File: src/rtl/gpu_frontend_pkg.sv
// Shared definitions for the SPI scene frontend.
//  - SPI command byte codes
//  - op_e: decoded command class used by the scene register block
//  - frame_bits(): frame length for a given payload width (command byte plus
//    the payload rounded up to whole bytes)
package gpu_frontend_pkg;

  localparam logic [7:0] CMD_WRITE_BASE  = 8'h80;  // | poly index
  localparam logic [7:0] CMD_CLEAR_BASE  = 8'h40;  // | poly index
  localparam logic [7:0] CMD_CLEAR_ALL   = 8'h3F;
  localparam logic [7:0] CMD_SCREEN_ON   = 8'h21;
  localparam logic [7:0] CMD_SCREEN_OFF  = 8'h20;
  localparam logic [7:0] CMD_SET_BG      = 8'h01;
  localparam logic [7:0] CMD_READ_ID     = 8'h00;
  localparam logic [7:0] CMD_READ_STATUS = 8'h02;

  typedef enum logic [2:0] {
    OP_NONE,
    OP_WRITE,
    OP_CLEAR,
    OP_CLEAR_ALL,
    OP_SCREEN_ON,
    OP_SCREEN_OFF,
    OP_SET_BG
  } op_e;

  function automatic int frame_bits(input int pay_w);
    return 8 + 8 * ((pay_w + 7) / 8);
  endfunction

endpackage

File: src/rtl/spi_frame_rx.sv
// SPI mode-0 frame receiver, LSB first, in the clk domain.
//  clk, rst_n      system clock, synchronous active-low reset
//  cs_in, sck_in,  raw asynchronous SPI pins
//  mosi_in
//  accept_en       bit-accept gate (blanking window / screen off)
//  frame           received bits, bit k = k-th bit received
//  frame_done      1-clk pulse: frame complete, frame bus holds all bits
//  cmd_byte_valid  1-clk pulse: frame[7:0] holds the command byte
//  sck_fall        synchronised SCK falling edge
//  cs_high         synchronised chip-select deasserted
//  frame_err       1-clk pulse: CS rose with a partial frame
module spi_frame_rx
  import gpu_frontend_pkg::*;
#(
  parameter int FRAME_BITS = 56
) (
  input  logic                  clk,
  input  logic                  rst_n,
  input  logic                  cs_in,
  input  logic                  sck_in,
  input  logic                  mosi_in,
  input  logic                  accept_en,
  output logic [FRAME_BITS-1:0] frame,
  output logic                  frame_done,
  output logic                  cmd_byte_valid,
  output logic                  sck_fall,
  output logic                  cs_high,
  output logic                  frame_err
);

  localparam int CNT_W = $clog2(FRAME_BITS + 1);
  localparam logic [CNT_W-1:0] CNT_MAX  = CNT_W'(FRAME_BITS);
  localparam logic [CNT_W-1:0] CNT_LAST = CNT_W'(FRAME_BITS - 1);
  localparam logic [CNT_W-1:0] CNT_CMD  = CNT_W'(7);

  logic [1:0]       cs_s, mosi_s;
  logic [2:0]       sck_s;
  logic [CNT_W-1:0] cnt;
  logic             armed;
  logic             sck_rise, bit_take;

  assign sck_rise = (sck_s[2:1] == 2'b01);
  assign sck_fall = (sck_s[2:1] == 2'b10);
  assign cs_high  = cs_s[1];
  // armed is only set by an observed CS-high, so a frame cut by reset
  // cannot resume from bit 0 with its remaining bits.
  assign bit_take = sck_rise & ~cs_high & armed & accept_en & (cnt < CNT_MAX);

  always_ff @(posedge clk) begin
    if (!rst_n) begin
      cs_s           <= '0;
      mosi_s         <= '0;
      sck_s          <= '0;
      cnt            <= '0;
      frame          <= '0;
      armed          <= 1'b0;
      frame_done     <= 1'b0;
      cmd_byte_valid <= 1'b0;
      frame_err      <= 1'b0;
    end else begin
      cs_s           <= {cs_s[0], cs_in};
      mosi_s         <= {mosi_s[0], mosi_in};
      sck_s          <= {sck_s[1:0], sck_in};
      frame_done     <= 1'b0;
      cmd_byte_valid <= 1'b0;
      frame_err      <= 1'b0;
      if (cs_high) begin
        cnt       <= '0;
        frame     <= '0;
        armed     <= 1'b1;
        frame_err <= (cnt != '0) && (cnt < CNT_MAX);
      end else if (bit_take) begin
        frame[cnt]     <= mosi_s[1];
        cnt            <= cnt + 1'b1;
        // pulses line up with the cycle where cnt first shows the new count
        frame_done     <= (cnt == CNT_LAST);
        cmd_byte_valid <= (cnt == CNT_CMD);
      end
    end
  end

endmodule

File: src/rtl/spi_poly_frontend_mp.sv
// SPI command frontend holding scene state for NUM_POLY polygons.
//  clk, rst_n         system clock, synchronous active-low reset
//  cs_in/sck_in/mosi_in  raw SPI pins (mode 0, LSB first)
//  en_load            blanking window; bits accepted when 1 or screen off
//  miso_out, miso_oe  readback data and its output enable
//  bg_color_out       background colour
//  poly_color, v{0,1,2}_x, v{0,1,2}_y, poly_depth
//                     packed per-polygon fields, polygon i in slice i
//  poly_en            per-polygon enable
//  en_screen          screen enable
//  frame_err          1-clk pulse on a truncated frame
module spi_poly_frontend_mp
  import gpu_frontend_pkg::*;
#(
  parameter int         NUM_POLY  = 4,
  parameter int         X_W       = 7,
  parameter int         Y_W       = 6,
  parameter int         COLOR_W   = 6,
  parameter int         DEPTH_W   = 3,
  parameter logic [7:0] DEVICE_ID = 8'hB6
) (
  input  logic                        clk,
  input  logic                        rst_n,
  input  logic                        cs_in,
  input  logic                        sck_in,
  input  logic                        mosi_in,
  input  logic                        en_load,
  output logic                        miso_out,
  output logic                        miso_oe,
  output logic [COLOR_W-1:0]          bg_color_out,
  output logic [NUM_POLY*COLOR_W-1:0] poly_color,
  output logic [NUM_POLY*X_W-1:0]     v0_x,
  output logic [NUM_POLY*X_W-1:0]     v1_x,
  output logic [NUM_POLY*X_W-1:0]     v2_x,
  output logic [NUM_POLY*Y_W-1:0]     v0_y,
  output logic [NUM_POLY*Y_W-1:0]     v1_y,
  output logic [NUM_POLY*Y_W-1:0]     v2_y,
  output logic [NUM_POLY*DEPTH_W-1:0] poly_depth,
  output logic [NUM_POLY-1:0]         poly_en,
  output logic                        en_screen,
  output logic                        frame_err
);

  localparam int PAY_W      = COLOR_W + 3*X_W + 3*Y_W + DEPTH_W;
  localparam int FRAME_BITS = frame_bits(PAY_W);

  logic [FRAME_BITS-1:0] frame;
  logic frame_done, cmd_byte_valid, sck_fall, cs_high;

  spi_frame_rx #(.FRAME_BITS(FRAME_BITS)) u_rx (
    .clk            (clk),
    .rst_n          (rst_n),
    .cs_in          (cs_in),
    .sck_in         (sck_in),
    .mosi_in        (mosi_in),
    .accept_en      (en_load | ~en_screen),
    .frame          (frame),
    .frame_done     (frame_done),
    .cmd_byte_valid (cmd_byte_valid),
    .sck_fall       (sck_fall),
    .cs_high        (cs_high),
    .frame_err      (frame_err)
  );

  // ---- command / payload decode ----
  logic [7:0]                cmd;
  logic [3:0]                idx;
  logic                      idx_ok;
  logic [PAY_W-1:0]          pay;
  logic [COLOR_W-1:0]        p_color;
  logic [2:0][X_W-1:0]       p_x;
  logic [2:0][Y_W-1:0]       p_y;
  logic [DEPTH_W-1:0]        p_depth;
  op_e                       op;

  assign cmd    = frame[7:0];
  assign idx    = cmd[3:0];
  assign idx_ok = int'(idx) < NUM_POLY;
  assign pay    = frame[8 +: PAY_W];

  always_comb begin
    p_color = pay[0 +: COLOR_W];
    p_depth = pay[COLOR_W + 3*X_W + 3*Y_W +: DEPTH_W];
    for (int j = 0; j < 3; j++) begin
      p_x[j] = pay[COLOR_W + j*X_W +: X_W];
      p_y[j] = pay[COLOR_W + 3*X_W + j*Y_W +: Y_W];
    end
  end

  always_comb begin
    op = OP_NONE;
    if (cmd[7:4] == CMD_WRITE_BASE[7:4] && idx_ok)      op = OP_WRITE;
    else if (cmd[7:4] == CMD_CLEAR_BASE[7:4] && idx_ok) op = OP_CLEAR;
    else begin
      case (cmd)
        CMD_CLEAR_ALL:  op = OP_CLEAR_ALL;
        CMD_SCREEN_ON:  op = OP_SCREEN_ON;
        CMD_SCREEN_OFF: op = OP_SCREEN_OFF;
        CMD_SET_BG:     op = OP_SET_BG;
        default:        op = OP_NONE;   // reads and unknown codes
      endcase
    end
  end

  // ---- scene registers ----
  logic [NUM_POLY-1:0][COLOR_W-1:0]   color_q;
  logic [2:0][NUM_POLY-1:0][X_W-1:0]  vx_q;
  logic [2:0][NUM_POLY-1:0][Y_W-1:0]  vy_q;
  logic [NUM_POLY-1:0][DEPTH_W-1:0]   depth_q;

  always_ff @(posedge clk) begin
    if (!rst_n) begin
      color_q      <= '0;
      vx_q         <= '0;
      vy_q         <= '0;
      depth_q      <= '0;
      poly_en      <= '0;
      en_screen    <= 1'b0;
      bg_color_out <= '0;
    end else if (frame_done) begin
      case (op)
        OP_WRITE, OP_CLEAR: begin
          for (int i = 0; i < NUM_POLY; i++) begin
            if (idx == 4'(i)) begin
              color_q[i] <= (op == OP_WRITE) ? p_color : '0;
              depth_q[i] <= (op == OP_WRITE) ? p_depth : '0;
              poly_en[i] <= (op == OP_WRITE);
              for (int j = 0; j < 3; j++) begin
                vx_q[j][i] <= (op == OP_WRITE) ? p_x[j] : '0;
                vy_q[j][i] <= (op == OP_WRITE) ? p_y[j] : '0;
              end
            end
          end
        end
        OP_CLEAR_ALL: begin
          color_q <= '0;
          vx_q    <= '0;
          vy_q    <= '0;
          depth_q <= '0;
          poly_en <= '0;
        end
        OP_SCREEN_ON:  en_screen    <= 1'b1;
        OP_SCREEN_OFF: en_screen    <= 1'b0;
        OP_SET_BG:     bg_color_out <= p_color;
        default: ;
      endcase
    end
  end

  assign poly_color = color_q;
  assign v0_x       = vx_q[0];
  assign v1_x       = vx_q[1];
  assign v2_x       = vx_q[2];
  assign v0_y       = vy_q[0];
  assign v1_y       = vy_q[1];
  assign v2_y       = vy_q[2];
  assign poly_depth = depth_q;

  // ---- MISO readback ----
  // Loaded once the command byte is in; each SCK fall presents the next bit,
  // so the host samples bit n of the reply on rising edge 8+n. Zeros shift
  // in behind, leaving miso_out at 0 after the eighth bit.
  logic [7:0] tx;
  logic [7:0] status;

  assign status = 8'({en_screen, poly_en});

  always_ff @(posedge clk) begin
    if (!rst_n || cs_high) begin
      tx       <= '0;
      miso_out <= 1'b0;
      miso_oe  <= 1'b0;
    end else if (cmd_byte_valid && (cmd == CMD_READ_ID || cmd == CMD_READ_STATUS)) begin
      tx      <= (cmd == CMD_READ_ID) ? DEVICE_ID : status;
      miso_oe <= 1'b1;
    end else if (sck_fall && miso_oe) begin
      miso_out <= tx[0];
      tx       <= {1'b0, tx[7:1]};
    end
  end

endmodule

File: config.mk
export PLATFORM = asap7
export DESIGN_NAME = spi_poly_frontend_mp
export DESIGN_NICKNAME = d
export VERILOG_FILES = /design/src/rtl/gpu_frontend_pkg.sv /design/src/rtl/spi_frame_rx.sv /design/src/rtl/spi_poly_frontend_mp.sv
export SDC_FILE = /design/constraint.sdc
export NUM_CORES = 1
export LEC_CHECK = 0
export BUFFER_PORTS_ARGS = -buffer_cell BUFx2_ASAP7_75t_R
export CORE_MARGIN = 1
export CORE_UTILIZATION = 30
export CORNER = TC
export CTS_BUF_LIST = BUFx4_ASAP7_75t_R BUFx8_ASAP7_75t_R
export CTS_CLUSTER_SIZE = 14
export DETAILED_ROUTE_END_ITERATION = 8
export HOLD_SLACK_MARGIN = 10.0
export PLACE_DENSITY = 0.51
export REMOVE_ABC_BUFFERS = 1
export SYNTH_ARGS = -nofsm -noshare
export SYNTH_HDL_FRONTEND = slang
export SYNTH_HIERARCHICAL = 1
export SYNTH_MINIMUM_KEEP_SIZE = 0
export SYNTH_SLANG_ARGS = --single-unit
File: constraint.sdc
# times in ps, capacitances in fF
create_clock -name clk -period 590 [get_ports clk]
set_input_delay 147.5 -clock clk [delete_from_list [all_inputs] [get_ports clk]]
set_output_delay 147.5 -clock clk [all_outputs]
set_load 0.5 [all_outputs]
==> results of run 1 <==
through the flow:
step | hold slack, ps | cells
3_3_place_gp | 58.1 | 1904
3_5_place_dp | 58.7 | 1904
2_1_floorplan | 55.9 | 1442
6_report | 58.5 | 1975
4_1_cts | 58.9 | 1975
5_1_grt | 60.7 | 1975
sequential cells by signal, summed over array words and instances, names as in the netlist, 2 cells and up:
name and count:
bg_color_out 6, v2_x 28, v1_y 24, v2_y 24, v0_y 24, u_rx/sck_s 3
u_rx/cnt 6, u_rx/cs_s 2, tx 8, u_rx/frame 56, poly_color 24, poly_en 4
poly_depth 12, v0_x 28, v1_x 28, u_rx/mosi_s 2
layer usage:
layer / GRT usage / wire length [um]
M4: 0.0218 / 348
M2: 0.190 / 2150
M5: 0.0178 / 147
M6: 0 / 0
M3: 0.153 / 2310
M7: 0 / 0
power by group through the flow:
stage          Sequential, mW  Clock [mW]  Combinational (mW)
2_1_floorplan           0.596           0             0.00657
3_3_place_gp            0.596           0              0.0155
3_5_place_dp            0.596           0              0.0156
4_1_cts                 0.578       0.571              0.0155
5_1_grt                 0.577       0.593              0.0162
6_report                0.578       0.561              0.0154
cells in the mapped netlist, types with 10 or more instances:
library cell	count	share of area
INVx1	289	0.066
DFFHQNx1	286	0.44
AND3x1	217	0.099
AND2x2	205	0.094
AO21x1	183	0.084
BUFx2	85	0.032
OR3x1	63	0.029
NAND2x1	36	0.016
AOI221x1	35	0.037
OA211x2	18	0.011
OAI21x1	16	0.0098
BUFx3	15	0.0069
OA221x2	14	0.017
NOR2x1	13	0.0060
AO21x2	10	0.0053
worst max-delay path, stage by stage, from the launching register on:
cell      delay (ps)
DFFHQNx1          58
INVx1             38
NOR3x2            29
AND5x1            55
OA211x2          124
AND3x1            44
AO21x1            17
final cells by class:
type,instances,area (um^2),share of cell area
timing repair buffer,229,17.1,0.0789
multi-input combinational,866,85.8,0.396
clock buffer,63,10.3,0.0475
tap,233,6.79,0.0314
sequential,286,83.4,0.385
inverter,290,12.7,0.0587
clock inverter,8,0.569,0.00262
how the worst max path moves through the flow:
stage                        from         end  slack [ps]  depth (start not counted)
global placement            rst_n    v0_x[13]         138                          5
detailed placement          rst_n    v0_x[13]         144                          5
global route        u_rx/frame[2]    v0_x[13]         166                          6
CTS                 u_rx/frame[2]    v0_x[16]         190                          6
finish              u_rx/frame[2]    v0_x[13]         186                          6
floorplan                   rst_n  poly_en[0]        -188                          3
logic make-up after synthesis:
group	synth area share
and+or+nand+nor	0.265
buffers and inverters	0.114
AOI/OAI and AO/OA	0.183
DFF	0.437
xor gates and xnor gates	0.00168
==> results.cfg, run 1 <==
[status]
outcome = complete, no violations

[clock_network]
cts_made_buffers = 40
clk_path_buf_depth = 3
cts_sinks = 286
cts_resized = 0
postCtsSetupRepairBufs = 0
clk_latency_ps = 85
cts_root_buf = BUFx8
cts_htree_levels = 2
path_clk_slew_ps = 15
cts_tree = built
ctsHoldBuffers = 0

[timing]
relSlewSlack = 0.0162
finalCriticalPeriod_ps = 404
final.setup_skew_ps = 6.00
final.period_utilization = 0.685
grt_setup_unrepaired = no
fmax_ghz = 2.47
fin_setup_tns_ps = 0
hold_viol_final = 0
slew_viol_final = 0
fin_ws_ps = 186
worst_pin_slew_ps = 315
finalSetupViolations = 0

[routing]
avgRoutedWirePerCell_um = 2.51
ant_nets = 0
routed_wl_um = 4950
drt_first_pass_iters = 4
drtIter0Drc = 230
vias_per_cell = 6.89
drc = 0
via_count = 13600

[synth]
async_flop_share = 0
dominantRegCellSynth = DFFHQNx1
synth_warnings = 33
postSynthCellCount = 1553
synth_seq_cells = 286
ys_types = 37
syn_avg_cell_area_um2 = 0.123
ys_seq_area_frac = 0.437
synth_area_um2 = 191

[finish]
stdcell_area_um2 = 217
final.fill_count = 3017
mostFrequentLayoutCells = 289 x INVx1, 286 x DFFHQNx1, 217 x AND3x1
drive_above_1_share = 0.330
nets = 1719
final_common_cell = INVx1
diodes = 0
area_growth_pct = 13.4
post-route-util = 0.343

[place]
hpwl_um = 3090
post-place-ws_ps = 144
place_area_um2 = 206
globalplace.congestion = 0.546
port_buffers = 211

[pwr]
ir_worst_vdd_mv = 1.30
power_switching_mw = 0.238
pwr-share-seq = 0.501
power_frac_comb = 0.013
clkPwrFrac = 0.486
powerDensity_nw_per_um2 = 5330
cellInternalPower_mw = 0.916
switching_share = 0.206
p_leak_nw = 225
total_power_mw = 1.15

[floorplan]
fp-row-count = 93
start_util = 0.302
core-area_um2 = 632
die_y_um = 27.2
die_width_um = 27.2
boundaryPins = 212
fp.dieArea_um2 = 742

[hold_path]
holdPathStages = 1
hold_end = u_rx/frame[38]
worstHoldStart = u_rx/frame[38]
hold_class = flip-flop to flip-flop

[critical_path]
cp_max_fo = 49
path_class = flip-flop to flip-flop
rrSetupSlack_ps = 186
critical_path_required_ps = 660
cp.arrival_ps = 475
rr_startpoint = u_rx/frame[2]
start_kind = flip-flop
r2r_cells = 6
rr_endpoint = v0_x[13]
crit_path_end_kind = flip-flop

[global_routing]
grt_max_degree = 112
grt_usage = 0.0783
grt_pass1_wl_um = 7290
first_global_vias = 12600
gr-total-overflow = 0

[job]
maxCapViolations = 0
Power figures use the tool's default switching activity.
==> run 2: changes to the inputs <==
PLACE_DENSITY = 0.53   (was 0.51)
clock period = 340 ps   (was 590 ps; I/O delays follow)
==> run 2 against run 1 <==
- setup slack worse by 180 ps
- largest power group unchanged
- hold slack worse by 38 ps
- sequential power is 73% higher
- critical endpoint is now v1_x[26]
- first-iteration DRC count is 1.3% higher
- clock skew is 0.54 ps lower
- die area stayed put
- combinational power is 84% higher
- utilization is 0.33 points higher
==> results.cfg, run 2 (synthesized netlist as in run 1, its figures left out) <==
[timing]
final.period_utilization = 0.979
finalSetupViolations = 0
hold_viol_final = 0
relSlewSlack = 0.560
fmax_ghz = 3.00
slew_viol_final = 0
grt_setup_unrepaired = no
fin_setup_tns_ps = 0
worst_pin_slew_ps = 141
final.setup_skew_ps = 5.45
finalCriticalPeriod_ps = 333

[hold_path]
hold_class = input pin to flip-flop
holdPathStages = 2
hold_end = u_rx/mosi_s[0]
worstHoldStart = mosi_in

[pwr]
ir_worst_vdd_mv = 2.75
powerDensity_nw_per_um2 = 8780
p_leak_nw = 232

[routing]
ant_nets = 0
via_count = 13700
avgRoutedWirePerCell_um = 2.38
routed_wl_um = 4750
drtIter0Drc = 233
drc = 0
wl_m2_um = 2000
m4WireLength_um = 358
drt_first_pass_iters = 3
routed-wl-m3_um = 2240
vias_per_cell = 6.87

[job]
maxCapViolations = 0

[floorplan]
core-area_um2 = 632
fp-row-count = 93
die_y_um = 27.2
fp.dieArea_um2 = 742
die_width_um = 27.2
start_util = 0.302
boundaryPins = 212

[clock_network]
cts_tree = built
clk_path_buf_depth = 3
cts_root_buf = BUFx8
cts_htree_levels = 2
clk_latency_ps = 84
cts_sinks = 286
ctsHoldBuffers = 0
cts_made_buffers = 37
postCtsSetupRepairBufs = 0
path_clk_slew_ps = 15

[finish]
largest-register = u_rx/frame
stdcell_area_um2 = 219
largest_register_ffs = 56
nets = 1741
area_growth_pct = 14.5
post-route-util = 0.346
drive_above_1_share = 0.339
final_common_cell = DFFHQNx1
diodes = 0
final.fill_count = 3099
mostFrequentLayoutCells = 286 x DFFHQNx1, 285 x INVx1, 217 x AND3x1

[global_routing]
busiest_layer = M2
grt_max_degree = 57
grt_util_m2 = 0.178
gr-total-overflow = 0
m3_usage = 0.149
m4_usage = 0.0225
grt_usage = 0.0750
first_global_vias = 12600
grt_pass1_wl_um = 7030

[critical_path]
cp_max_fo = 22
rr_endpoint = v1_x[26]
crit_path_end_kind = flip-flop
start_kind = flip-flop
rrSetupSlack_ps = 7
path_class = flip-flop to flip-flop
rr_startpoint = u_rx/frame[4]
r2r_cells = 7
critical_path_required_ps = 416
cp.arrival_ps = 409

[place]
place_area_um2 = 209
port_buffers = 211
hpwl_um = 3310
globalplace.congestion = 0.552

[status]
outcome = complete, no violations
==> run 2: cell types whose count changed in the layout (fill, tap and decap cells not counted) <==
cell	previous run	this run
BUFx10	0	1
BUFx3	16	23
BUFx4	11	16
BUFx6f	2	19
BUFx8	53	45
INVx1	289	285
INVx2	3	5
INVx3	5	3
INVx5	1	0
==> run 2: metal layers <==
layer,vias to the layer above,share of wire
M5,0,0.032
M7,-,0
M6,0,0
M1,5419,-
M4,166,0.075
M3,668,0.47
M2,7425,0.42
==> run 2: worst max-delay path: stages (launching register included) <==
cell and delay (ps):
DFFHQNx1 58, INVx1 29, OR4x1 56, OR3x1 38, OA211x2 44, BUFx6f 24
AND3x1 32, AO21x1 22
==> run 2: per-stage QoR <==
stage                     power (mW)  hold WS (ps)  instances  worst slack [ps]
after floorplan                 1.05          55.9       1442              -399
after global placement          1.06          57.8       1929              9.71
after detailed placement        1.06          58.2       1929              10.4
after CTS                       1.94          14.9       1992              9.96
after global routing            1.98          14.1       1992             0.172
final                           1.92          20.8       1992              7.07
==> run 2: worst max path at each step <==
stage / from / endpoint / cells past startpoint / slack [ps]
floorplan: u_rx/frame[2] / poly_en[0] / 5 / -399
global placement: u_rx/frame[6] / v1_y[18] / 7 / 10
detailed placement: u_rx/frame[6] / v0_y[18] / 7 / 10
CTS: u_rx/frame[6] / v0_y[22] / 7 / 10
global route: u_rx/frame[4] / v1_x[19] / 7 / 0.2
finish: u_rx/frame[4] / v1_x[26] / 7 / 7
==> run 2: final cells by class <==
| type | count | area [um^2] | area share |
|---|---|---|---|
| clock buffer | 60 | 9.40 | 0.0430 |
| clock inverter | 3 | 0.204 | 0.000933 |
| inverter | 290 | 12.8 | 0.0584 |
| multi-input combinational | 866 | 85.8 | 0.392 |
| sequential | 286 | 83.4 | 0.381 |
| tap | 233 | 6.79 | 0.0311 |
| timing repair buffer | 254 | 20.4 | 0.0932 |
==> run 2: where the power goes <==
| part | switching, mW | total, mW | internal (mW) |
|---|---|---|---|
| registers | 0.00152 | 1.00 | 1.00 |
| logic | 0.0218 | 0.0283 | 0.00632 |
| clock network | 0.364 | 0.890 | 0.526 |
==> run 2: what timing repair did <==
| item | in CTS | in global routing |
|---|---|---|
| setup endpoints to repair | 0 | 39 |
| resized for setup | 0 | 4 |
| hold endpoints to repair | 0 | 0 |
